`config.mk`:
```
export PLATFORM = ihp-sg13g2
export DESIGN_NAME = headlight_lamp_driver
export DESIGN_NICKNAME = d
export VERILOG_FILES = /design/src/rtl/headlight_lamp_driver.sv
export SDC_FILE = /design/constraint.sdc
export NUM_CORES = 1
export LEC_CHECK = 0
export BUFFER_PORTS_ARGS = -buffer_cell sg13g2_buf_2
export CAP_MARGIN = 40
export CORE_UTILIZATION = 50
export DETAILED_ROUTE_END_ITERATION = 8
export MAX_ROUTING_LAYER = Metal4
export PLACE_DENSITY = 0.71
export SLEW_MARGIN = 40
export SYNTH_ARGS = -nofsm -noshare
export SYNTH_HDL_FRONTEND = slang
export SYNTH_SLANG_ARGS = --single-unit
```
`constraint.sdc`:
```
create_clock -name clk -period 3.2 [get_ports clk]
set_clock_uncertainty 0.05 [all_clocks]
set_input_delay 0.16 -clock clk [delete_from_list [all_inputs] [get_ports clk]]
set_output_delay 0.16 -clock clk [all_outputs]
set_load 0.005 [all_outputs]
```
`src/rtl/headlight_lamp_driver.sv`:
```
// Headlamp driver: soft-ramped PWM gate drive with latched lamp fault.
// Sits between the headlight controller and the lamp FET gate driver.
module headlight_lamp_driver #(
    parameter int RAMP_DIV  = 4,
    parameter int FAULT_CNT = 3
) (
    input  logic       clk,
    input  logic       rst_n,
    input  logic       ignition,
    input  logic       headlights,
    input  logic [7:0] dim_level,
    input  logic       lamp_fault,
    input  logic       fault_clr,
    output logic       lamp_pwm,
    output logic [7:0] lamp_level,
    output logic       ramp_busy,
    output logic       fault,
    output logic [2:0] drv_state
);

    localparam int PW = (RAMP_DIV > 1) ? $clog2(RAMP_DIV) : 1;
    localparam int FW = $clog2(FAULT_CNT + 1);
    localparam logic [PW-1:0] PRE_MAX = PW'(RAMP_DIV - 1);
    localparam logic [FW-1:0] FC_MAX = FW'(FAULT_CNT);

    typedef enum logic [2:0] {
        S_OFF       = 3'd0,
        S_RAMP_UP   = 3'd1,
        S_ON        = 3'd2,
        S_RAMP_DOWN = 3'd3,
        S_FAULT     = 3'd4
    } state_t;

    state_t          state;
    state_t          next_state;
    logic [7:0]      target;
    logic [7:0]      cur;
    logic [7:0]      shadow;
    logic [7:0]      pwm_cnt;
    logic [PW-1:0]   prescaler;
    logic [FW-1:0]   fcnt;
    logic            tick;
    logic            fault_hit;

    assign target    = (ignition && headlights) ? dim_level : 8'd0;
    assign tick      = (prescaler == PRE_MAX);
    assign fault_hit = (fcnt == FC_MAX);

    // State register.
    always_ff @(posedge clk or negedge rst_n) begin
        if (!rst_n) begin
            state <= S_OFF;
        end else begin
            state <= next_state;
        end
    end

    // Next-state logic; a latched fault count overrides everything.
    always_comb begin
        next_state = state;
        unique case (state)
            S_OFF: begin
                if (target != 8'd0) next_state = S_RAMP_UP;
            end
            S_RAMP_UP: begin
                if (cur == target)     next_state = S_ON;
                else if (target < cur) next_state = S_RAMP_DOWN;
            end
            S_ON: begin
                if (target > cur)      next_state = S_RAMP_UP;
                else if (target < cur) next_state = S_RAMP_DOWN;
            end
            S_RAMP_DOWN: begin
                if (cur == target) begin
                    next_state = (target == 8'd0) ? S_OFF : S_ON;
                end else if (target > cur) begin
                    next_state = S_RAMP_UP;
                end
            end
            S_FAULT: begin
                if (fault_clr) next_state = S_OFF;
            end
            default: next_state = S_OFF;
        endcase
        if (state != S_FAULT && fault_hit) next_state = S_FAULT;
    end

    // Free-running ramp prescaler.
    always_ff @(posedge clk or negedge rst_n) begin
        if (!rst_n) begin
            prescaler <= '0;
        end else if (tick) begin
            prescaler <= '0;
        end else begin
            prescaler <= prescaler + 1'b1;
        end
    end

    // Ramped brightness; zeroed on fault entry, guarded at the rails.
    always_ff @(posedge clk or negedge rst_n) begin
        if (!rst_n) begin
            cur <= 8'd0;
        end else if (next_state == S_FAULT) begin
            cur <= 8'd0;
        end else if (tick && state == S_RAMP_UP && cur != 8'hFF) begin
            cur <= cur + 8'd1;
        end else if (tick && state == S_RAMP_DOWN && cur != 8'd0) begin
            cur <= cur - 8'd1;
        end
    end

    // PWM period counter, shadowed duty and registered gate drive.
    always_ff @(posedge clk or negedge rst_n) begin
        if (!rst_n) begin
            pwm_cnt  <= 8'd0;
            shadow   <= 8'd0;
            lamp_pwm <= 1'b0;
        end else begin
            if (pwm_cnt == 8'd254) begin
                pwm_cnt <= 8'd0;
                shadow  <= cur;
            end else begin
                pwm_cnt <= pwm_cnt + 8'd1;
            end
            lamp_pwm <= (pwm_cnt < shadow) && (state != S_FAULT);
        end
    end

    // Consecutive driven-fault counter; undriven cycles are ignored.
    always_ff @(posedge clk or negedge rst_n) begin
        if (!rst_n) begin
            fcnt <= '0;
        end else if (state == S_FAULT && fault_clr) begin
            fcnt <= '0;
        end else if (lamp_pwm) begin
            if (!lamp_fault) begin
                fcnt <= '0;
            end else if (!fault_hit) begin
                fcnt <= fcnt + 1'b1;
            end
        end
    end

    assign lamp_level = cur;
    assign ramp_busy  = (state == S_RAMP_UP) || (state == S_RAMP_DOWN);
    assign fault      = (state == S_FAULT);
    assign drv_state  = state;

endmodule

```
Yosys cells after proc, flatten, opt, wreduce, memory -nomap -nowiden --
Cells that the tools add are included.
Storage, ports and cells: register bits 32, bits in latches 0, bits in writable memories 0, bits in read-only memories 0, input bits 14, output and inout bits 14, word-level logic and storage cells 63, memories kept 0
Cells by class: add/sub/neg operators 5, multiply operators 0, divide/modulo/power cells 0, order comparisons 3, eq/ne operators 12, shift operators 0, muxes and demuxes 20, bitwise gates (word level) 0, reduce and logical (&&, ||, !) cells 16
Operators by type and width (count):
- $mux 8 | 5
- $mux 3 | 8
- $add 8x1->8 const B | 2
- $lt 8x8->1 | 2
- $reduce_bool 8->1 | 2
- $pmux 3 s5 | 1
- $mux 2 | 6
- $eq 8x8->1 | 1
- $eq 8x8->1 const B | 1
- $gt 8x8->1 | 1
- $logic_and 1x1->1 | 8
- $logic_not 8->1 | 1
- $ne 8x8->1 const B | 1
- $sub 8x1->8 const B | 1
- $eq 3x2->1 const B | 2
- $eq 3x3->1 const B | 2
- $add 2x1->2 const B | 2
- $eq 2x2->1 const B | 2
- $eq 3x1->1 const B | 1
- $logic_not 3->1 | 1
- $ne 3x2->1 const B | 1
- $ne 3x3->1 const B | 1
- $reduce_bool 3->1 | 1
- $reduce_and 2->1 | 1
- 2 further kinds | 2

Longest topological paths before layout --
Gate-level depths: netlist of run 1.
word-level depth 9, depth in mapped cells 7, mapped depth without buffers 6

Least setup slack after synthesis of run 1 --
No wires, ideal clock.
path type register to register, from register pwm_cnt[4], to register shadow[1], arrival time 0.956 ns, data required time 3.027 ns, path slack 2.071 ns, cell stages (with the launch flop) 5, path buffers 0, clock period less this slack 1.129 ns, path through dfrbpq_1 -> and3_1 -> nand3_1 -> nor3_2 -> mux2_2
Between the ends: cells in the longest elaborated chain, start to end 1
Ends and longest elaborated chain:
- from (decl) | line 39 | logic [7:0] pwm_cnt;
- from (signal assigned) | line 123 | pwm_cnt <= pwm_cnt + 8'd1;
- $eq 8x8->1 | line 119 | if (pwm_cnt == 8'd254) begin
- to (signal assigned) | line 121 | shadow <= cur;
- to (decl) | line 38 | logic [7:0] shadow;
No other way between the ends. A chain may end at the register's enable or synchronous reset.

Worst setup path after layout of run 1 --
from register pwm_cnt[5], to register shadow[5]
The elaborated chain is that of the path after synthesis.

==> results of run 1 <==
-- worst reg2reg max path, stage delays in order, from the launching register on --
cell and delay (ns):
dfrbpq_1 0.23, and3_1 0.16, nand3_1 0.15, nor3_2 0.14, buf_1 0.21, buf_1 0.20, mux2_2 0.21
-- power by group through the flow --
stage / Sequential, uW / Clock [uW] / Combinational (uW)
after floorplan: 646 / 0 / 237
after global placement: 670 / 0 / 296
after detailed placement: 670 / 0 / 301
after CTS: 665 / 197 / 302
after global routing: 674 / 217 / 340
final: 665 / 192 / 300
-- per-stage QoR --
| stage | hold WS (ns) | cell area (um^2) |
|---|---|---|
| after global routing | 0.0332 | 4100 |
| after detailed placement | 0.235 | 3970 |
| after floorplan | 0.189 | 3750 |
| after CTS | 0.0430 | 4100 |
| final | 0.0550 | 4100 |
| after global placement | 0.236 | 3970 |
-- metal layers --
metal | track usage | part of all wire | vias up
Metal2 | 0.168 | 0.55 | 789
Metal1 | - | - | 978
Metal5 | - | 0 | -
Metal3 | 0.102 | 0.43 | 28
Metal4 | 0 | 0.021 | 0
-- placed cells by master (no fill, tap or decap), types with 2 or more instances in the layout --
master,instances
buf_1,14
a22oi_1,5
nor3_1,7
nor2b_1,11
mux2_2,5
and3_1,2
nand4_1,12
and4_1,2
nand2_1,11
mux2_1,2
dfrbpq_1,32
a21oi_1,13
o21ai_1,22
and2_1,11
xor2_1,4
buf_2,27
nand3_1,9
or2_1,3
nor2_1,26
inv_1,18
nand2_2,2
xnor2_1,11
nand2b_1,8
a221oi_1,7
or4_1,3
nor3_2,2
buf_4,9
a21o_1,3
nor4_1,3
-- cells by family (layout without fill, tap and decap cells) --
family	Yosys count	in the layout	synth area share
multiplexers	7	7	0.0363
AND/OR/NAND/NOR	116	116	0.290
flip-flops	32	32	0.418
buffers and inverters	27	68	0.0605
AO/OA/AOI/OAI	50	50	0.136
XOR/XNOR	15	15	0.0581
-- cell type report --
| class | instances | area [um^2] | share of cell area |
|---|---|---|---|
| sequential | 32 | 1570 | 0.383 |
| multi-input combinational | 188 | 1950 | 0.477 |
| clock buffer | 9 | 131 | 0.0319 |
| inverter | 18 | 98.0 | 0.0239 |
| timing repair buffer | 41 | 347 | 0.0846 |
-- final timing paths --
kind / from / to / slack, ns / cells after the start
setup / recovery: pwm_cnt[5] / shadow[5] / 1.74 / 6
hold / removal: fault_clr / fcnt[1] / 0.05 / 2
setup reg to reg: pwm_cnt[5] / shadow[5] / 1.74 / 6
hold reg to reg: prescaler[1] / prescaler[1] / 0.25 / 1
max in group asynchronous: rst_n / shadow[6] / 2.48 / 3
min in group asynchronous: rst_n / lamp_level[0] / 0.14 / 1
-- sequential cells by signal, summed over array words and instances, names as in the netlist --
| signal | flops |
|---|---|
| drv_state | 3 |
| fcnt | 2 |
| lamp_level | 8 |
| lamp_pwm | 1 |
| prescaler | 2 |
| pwm_cnt | 8 |
| shadow | 8 |
==> reports/metrics.yaml, run 1 <==
status: "finished, final reports clean"
wirelength_um: 6490
critPathMostFrequentCell: "buf_1"
cts.sinks: 32
synthCells: 247
fin_ws_ns: 1.74
final_util: 0.573
overflow: 0
cts_resized: 0
relSlewSlack: 0.911
crit_type: "flop to flop"
worstPathRequired_ns: 3.25
yosysTopAreaCellShare: 0.418
crit_arrival_ns: 1.51
diodes: 0
placed_cells: 279
p_int_uw: 849
peakVddDrop_uv: 2130
drt-metal2-wl_um: 3580
max_stage_delay_ns: 0.23
synth.distinct_cells: 34
metal3_length_um: 2770
syn-cell-area_um2: 3750
rsz0062_at_grt: "no"
drv_fanout: 0
h-tree-depth: 3
post-route-period-util: 0.456
wl_metal4_um: 136
seqPwrFrac: 0.575
detail-route-antenna-nets: 0
die_w_um: 122
dp_hpwl_um: 5120
avgViaCountPerCell: 6.23
final_hold_viol_count: 0
antenna_found_initial: 0
synth-seq-cells: 32
io_buffers: 27
start_kind: "flop"
yosysWarnings: 1
grt_pass1_wl_um: 10800
yosysMostFrequentCell: "dfrbpq_1"
initial_utilization: 0.525
filler_cell_count: 420
drtIter0Drc: 90
period_needed_ns: 1.46
report.final.setup_viol: 0
ys_seq_area_frac: 0.418
holdBufCountCts: 0
power_leakage_uw: 0.205
die_area_um2: 14800
synthTopCellsByArea: "dfrbpq_1 42%, o21ai_1 5.3%, nor2_1 5.0%"
fin_nets: 304
drive_gt1_frac: 0.163
synth_area_per_cell_um2: 15.2
wire_per_inst_um: 22.5
vias: 1795
p_per_area_nw_per_um2: 283
power_uw: 1160
drc: 0
synth_top_area_cell: "dfrbpq_1"
p_sw_frac: 0.267
maxCapViolCount: 0
cts_buffers: 9
timing.fmax_mhz: 685
place_ws_ns: 1.74
worst_setup_path_end_kind: "flop"
clkTransAtPathRegs_ns: 0.04
num_tap_cells: 0
clkPwrFrac: 0.166
power_switching_uw: 309
cts_max_path_buffers: 2
cp_top_family: "simple AND/OR/NAND/NOR gates"
slowest_stage: "dfrbpq_1"
postCtsSetupBuffers: 0
slew_violations: 0
grt_pass1_vias: 1845
crit_buf_inv: 2
hold_path_class: "primary input to flop"
areaGrowthSynthToFinish_pct: 9.29
dieHeight_um: 122
cts_tree: "done"
first_pass_iters: 4
path_cells: "and3_1, nand3_1, nor3_2, buf_1, buf_1, mux2_2"
path_max_fanout: 8
clock_latency_ns: 0.22
syn_nets: 261
layout.cells.non_filler: 288
coreArea_um2: 7150
ios: 28
cts_root_buffer: "buf_4"
grt_max_degree: 9
comb_power_share: 0.259
place_congestion: 0.593
rows: 22
track_usage: 0.0913
worst_pin_slew_ns: 0.222
synth-main-ff-cell: "dfrbpq_1"
yosys-top-cells-count: "32 x dfrbpq_1, 26 x nor2_1, 22 x o21ai_1, 18 x inv_1, 13 x a21oi_1"
setup_tns_ns: 0
Power figures use the tool's default switching activity.
==> inputs of run 2 (changes only) <==
Settings changed: PLACE_DENSITY 0.71 to 0.74.
Clock period 3.2 ns to 1.2 ns, I/O delays scaled along.
==> reports/metrics.yaml, run 2 (synthesis results as in run 1) <==
status: "finished, final reports clean"
worstPathRequired_ns: 1.25  # -2.00 ns
r2r_setup_slack_ns: 0.02  # -1.72 ns
drv_fanout: 0  # unchanged
crit_type: "flop to flop"
num_tap_cells: 0  # unchanged
avgViaCountPerCell: 6.02  # -3.3%
setup_tns_ns: 0  # unchanged
grt_pass1_wl_um: 11400  # +5.4%
startpoint: "lamp_level[2]"
drtIter0Drc: 59  # -34%
seqCellArea_um2: 1580  # +0.93%
cts_max_path_buffers: 2  # unchanged
antenna_found_initial: 0  # unchanged
slew_violations: 0  # unchanged
grt_max_degree: 9  # unchanged
period_needed_ns: 1.18  # -0.275 ns
multiInputGateArea_um2: 1970  # +0.84%
overflow: 0  # unchanged
areaGrowthSynthToFinish_pct: 18.4
place_congestion: 0.595  # +0.30%
coreArea_um2: 7150  # unchanged
path_max_fanout: 5  # -3
io_buffers: 27  # unchanged
relSlewSlack: 0.908  # -0.00373
diodes: 0  # unchanged
cts_tree: "done"
rows: 22  # unchanged
cts_buffers: 9  # unchanged
cts.sinks: 32  # unchanged
wirelength_um: 7090  # +9.2%
first_pass_iters: 4  # unchanged
final_area_um2: 4440  # +8.4%
post-route-period-util: 0.987  # +0.531
detail-route-antenna-nets: 0  # unchanged
die_w_um: 122  # unchanged
placed_cell_area_um2: 4130  # +4.2%
wire_per_inst_um: 22.0  # -2.3%
rsz0062_at_grt: "yes"
clock_latency_ns: 0.22  # about the same
reg2regPathDepth: 6  # unchanged
cts_root_buffer: "buf_4"
dieHeight_um: 122  # unchanged
r2r-start: "lamp_level[2]"
h-tree-depth: 3  # unchanged
grt_pass1_vias: 1908  # +3.4%
final_hold_viol_count: 0  # unchanged
reg2reg_to: "lamp_level[5]"
layout.cells.non_filler: 322  # +12%
p_per_area_nw_per_um2: 743  # +160%
track_usage: 0.0977  # +0.00644
peakVddDrop_uv: 14700  # +590%
die_area_um2: 14800  # unchanged
timing.fmax_mhz: 844  # +23%
cp-endpoint: "lamp_level[5]"
filler_cell_count: 405  # -3.6%
clkTransAtPathRegs_ns: 0.04  # about the same
worst_pin_slew_ns: 0.232  # +0.00936 ns
final_common_cell: "buf_2"
maxCapViolCount: 0  # unchanged
power_uw: 3300  # +180%
fin_nets: 338  # +11%
power_leakage_uw: 0.188  # -8.2%
drc: 0  # unchanged
initial_utilization: 0.525  # unchanged
ios: 28  # unchanged
report.final.setup_viol: 0  # unchanged
vias: 1940  # +8.1%
layout_common_cells: "36 x buf_2, 34 x buf_1, 25 x nor2_1, 24 x dfrbpq_1, 22 x o21ai_1"
crit_arrival_ns: 1.23  # -0.28 ns
dp_hpwl_um: 5480  # +7.0%
drive_gt1_frac: 0.220  # +0.0573
worst_setup_path_end_kind: "flop"
start_kind: "flop"
hold_path_class: "primary input to async pin"
placed_cells: 301  # +7.9%
[run 2: cell count changes in the layout (fill, tap and decap cells not counted), moves of 2 or more]
cell,previous run,this run
dfrbpq_2,0,8
buf_4,9,11
buf_2,27,36
dfrbpq_1,32,24
buf_1,14,34
dlygate4sd3_1,0,2
[run 2: worst max-delay path, cell delays in order, from the launching register on]
cell and delay [ns]:
dfrbpq_2 0.20, or4_1 0.24, nor4_2 0.18, or3_1 0.16, a21oi_1 0.05, xnor2_1 0.11, nor2_1 0.06
[run 2: report_power, final]
part | switching, uW | internal [uW] | total (uW)
registers | 111 | 1640 | 1750
clock network | 239 | 273 | 512
logic | 547 | 490 | 1040
[run 2: cell type report]
cell class | instances | share of cell area
Multi-Input combinational cell | 188 | 0.444
Inverter | 18 | 0.0221
Sequential cell | 32 | 0.356
Clock buffer | 9 | 0.0294
Timing Repair Buffer | 75 | 0.148
[run 2: what timing repair did]
action	4_1_cts	5_1_grt
setup endpoints to repair	7	17
pin swaps	6	16
resized for setup	6	13
hold buffers	2	0
setup buffers	2	9
hold endpoints to repair	3	0
[run 2: how the worst min path moves through the flow]
stage,from,end,slack [ns],cells after the start
detailed placement,fault_clr,fcnt[0],0.19,2
global route,rst_n,lamp_level[5],-0.0002,1
finish,rst_n,lamp_level[5],0.01,1
CTS,rst_n,lamp_level[5],0.007,1
global placement,fault_clr,fcnt[0],0.19,2
floorplan,fault_clr,fcnt[0],0.09,1
[run 2: routing by layer]
metal   routed length [um]  GRT usage  share of wire  vias to the layer above
Metal1                   -          -              -                     1046
Metal2                4050      0.186           0.57                      853
Metal3                2820      0.105           0.40                       41
Metal4                 220          0          0.031                        0
Metal5                   0          -              0                        -
[run 2: per-stage QoR]
step,setup WS (ns),hold slack (ns),util
after floorplan,0.0714,0.0888,-
after global placement,-0.0379,0.187,0.578
after detailed placement,-0.0301,0.190,0.578
after CTS,-0.00571,0.00727,0.604
after global routing,-0.0698,-0.000190,0.621
final,0.0156,0.0146,0.621
==> inputs of run 3 (changes only) <==
==> constraint.sdc (replaced) <==
create_clock -name clk -period 1.2 [get_ports clk]
set_clock_uncertainty 0.05 [all_clocks]
set_input_delay 0.06 -clock clk [delete_from_list [all_inputs] [get_ports clk]]
set_output_delay 0.06 -clock clk [all_outputs]
set_load 0.05 [all_outputs]
==> reports/metrics.yaml, run 3 (synthesis results as in run 1) <==
wire_per_inst_um: 21.5  # -2.6%
power_leakage_uw: 0.181  # -3.9%
detail-route-antenna-nets: 0  # unchanged
overflow: 0  # unchanged
place_congestion: 0.603  # +1.3%
worst_pin_slew_ns: 0.189  # -0.0430 ns
track_usage: 0.0979  # +0.000195
r2r_setup_slack_ns: -0.01  # -0.03 ns
final_hold_viol_count: 0  # unchanged
die_w_um: 122  # unchanged
seqCellArea_um2: 1590  # +0.34%
r2r-start: "lamp_level[1]"
report.final.setup_viol: 2  # +2
violations: "setup timing"
fin_ws_ns: -0.00972  # -0.0254 ns
timing.fmax_mhz: 827  # -2.1%
hp-start: "dim_level[3]"
ios: 28  # unchanged
avgViaCountPerCell: 5.99  # -0.51%
metal3_length_um: 2740  # -2.9%
multiInputGateArea_um2: 2000  # +1.3%
clkTransAtPathRegs_ns: 0.04  # about the same
drt-metal2-wl_um: 4180  # +3.4%
p_per_area_nw_per_um2: 799  # +7.5%
reg2regPathDepth: 6  # unchanged
post-route-period-util: 1.01  # +0.0211
status: "finished with violations"
drc: 0  # unchanged
rows: 22  # unchanged
reg2reg_to: "lamp_level[1]"
relSlewSlack: 0.925  # +0.0171
min_path_cells: 5
initial_utilization: 0.525  # unchanged
grt_max_degree: 9  # unchanged
diodes: 0  # unchanged
start_kind: "flop"
crit_type: "flop to flop"
final_util: 0.638  # +0.0168
cts_root_buffer: "buf_4"
grt_pass1_vias: 1978  # +3.7%
final_area_um2: 4560  # +2.7%
io_buffers: 27  # unchanged
place_ws_ns: -0.0268  # +0.00328 ns
power_uw: 3640  # +10%
worst_setup_path_end_kind: "flop"
cts_tree: "done"
placed_cell_area_um2: 4140  # +0.22%
die_area_um2: 14800  # unchanged
h-tree-depth: 3  # unchanged
worstPathRequired_ns: 1.25  # about the same
grt_pass1_wl_um: 11600  # +1.8%
antenna_found_initial: 0  # unchanged
final_common_cell: "buf_1"
areaGrowthSynthToFinish_pct: 21.6
dieHeight_um: 122  # unchanged
filler_cell_count: 401  # -0.99%
drtIter0Drc: 113  # +92%
cts_max_path_buffers: 2  # unchanged
hold_path_class: "primary input to flop"
cts_buffers: 9  # unchanged
path_max_fanout: 7  # +2
vias: 2026  # +4.4%
rsz0062_at_grt: "yes"
clock_latency_ns: 0.22  # about the same
dp_hpwl_um: 5450  # -0.56%
first_pass_iters: 4  # unchanged
num_tap_cells: 0  # unchanged
topRoutingLayerUsed: "Metal4"
maxCapViolCount: 0  # unchanged
startpoint: "lamp_level[1]"
drv_fanout: 0  # unchanged
coreArea_um2: 7150  # unchanged
worst_hold_slack_ns: 0.226  # +0.212 ns
slew_violations: 0  # unchanged
crit_arrival_ns: 1.26  # +0.03 ns
fin_nets: 348  # +3.0%
period_needed_ns: 1.21  # +0.0254 ns
drive_gt1_frac: 0.216  # -0.00452
hold_end: "drv_state[1]"
cts.sinks: 32  # unchanged
wl_metal4_um: 323  # +47%
layout_common_cells: "55 x buf_1, 33 x buf_2, 24 x nor2_1, 22 x o21ai_1, 21 x dfrbpq_1"
peakVddDrop_uv: 6400  # -56%
wirelength_um: 7250  # +2.3%
==> run 3: changes by cell type in the layout (fill, tap and decap cells not counted), moves of 2 or more <==
| cell | previous run | this run |
|---|---|---|
| nor2b_2 | 2 | 4 |
| dfrbpq_2 | 8 | 11 |
| buf_2 | 36 | 33 |
| dfrbpq_1 | 24 | 21 |
| buf_1 | 34 | 55 |
| buf_4 | 11 | 9 |
| nor2b_1 | 10 | 8 |
| nor3_2 | 3 | 5 |
| nor3_1 | 6 | 4 |
==> run 3: critical path, stage by stage, from the launching register on <==
cell and delay, ns:
dfrbpq_2 0.22, or4_1 0.23, nor4_2 0.20, or3_1 0.17, nor2_2 0.05, xnor2_1 0.09, nor2_1 0.07
==> run 3: worst max path at each step <==
stage | endpoint | slack [ns] | depth (start not counted)
after floorplan | lamp_level[1] | -0.15 | 7
after global placement | lamp_level[5] | 0.008 | 6
after detailed placement | lamp_level[1] | -0.03 | 6
after CTS | lamp_level[1] | 0.005 | 6
after global routing | lamp_level[1] | -0.09 | 8
final | lamp_level[1] | -0.01 | 6
==> run 3: final cells by class <==
cell class / count / area share
sequential: 32 / 0.348
clock buffer: 15 / 0.0382
inverter: 18 / 0.0215
multi-input combinational: 188 / 0.438
timing repair buffer: 85 / 0.154
==> run 3: power breakdown <==
part | switching (uW) | internal, uW
sequential | 137 | 1650
clock | 266 | 330
combinational | 770 | 495
total | 1170 | 2470
==> run 3: per-stage QoR <==
stage / setup TNS [ns] / cells
global placement: 0 / 300
global route: -0.524 / 338
floorplan: -0.802 / 247
detailed placement: -0.0503 / 300
finish: -0.0135 / 338
CTS: 0 / 317
==> run 3: repair_timing <==
action                                  in CTS  in global routing
gates resized for setup                      1                 11
endpoints found under the setup margin       3                 12
hold buffers                                 2                  1
pin swaps                                    1                 15
setup buffers                                0                 20
hold endpoints to repair                     3                  1
==> run 3: metal layers <==
metal   GRT usage  vias to the layer above
Metal1          -                     1072
Metal2      0.193                      889
Metal3      0.100                       65
Metal4          0                        0
Metal5          -                        -
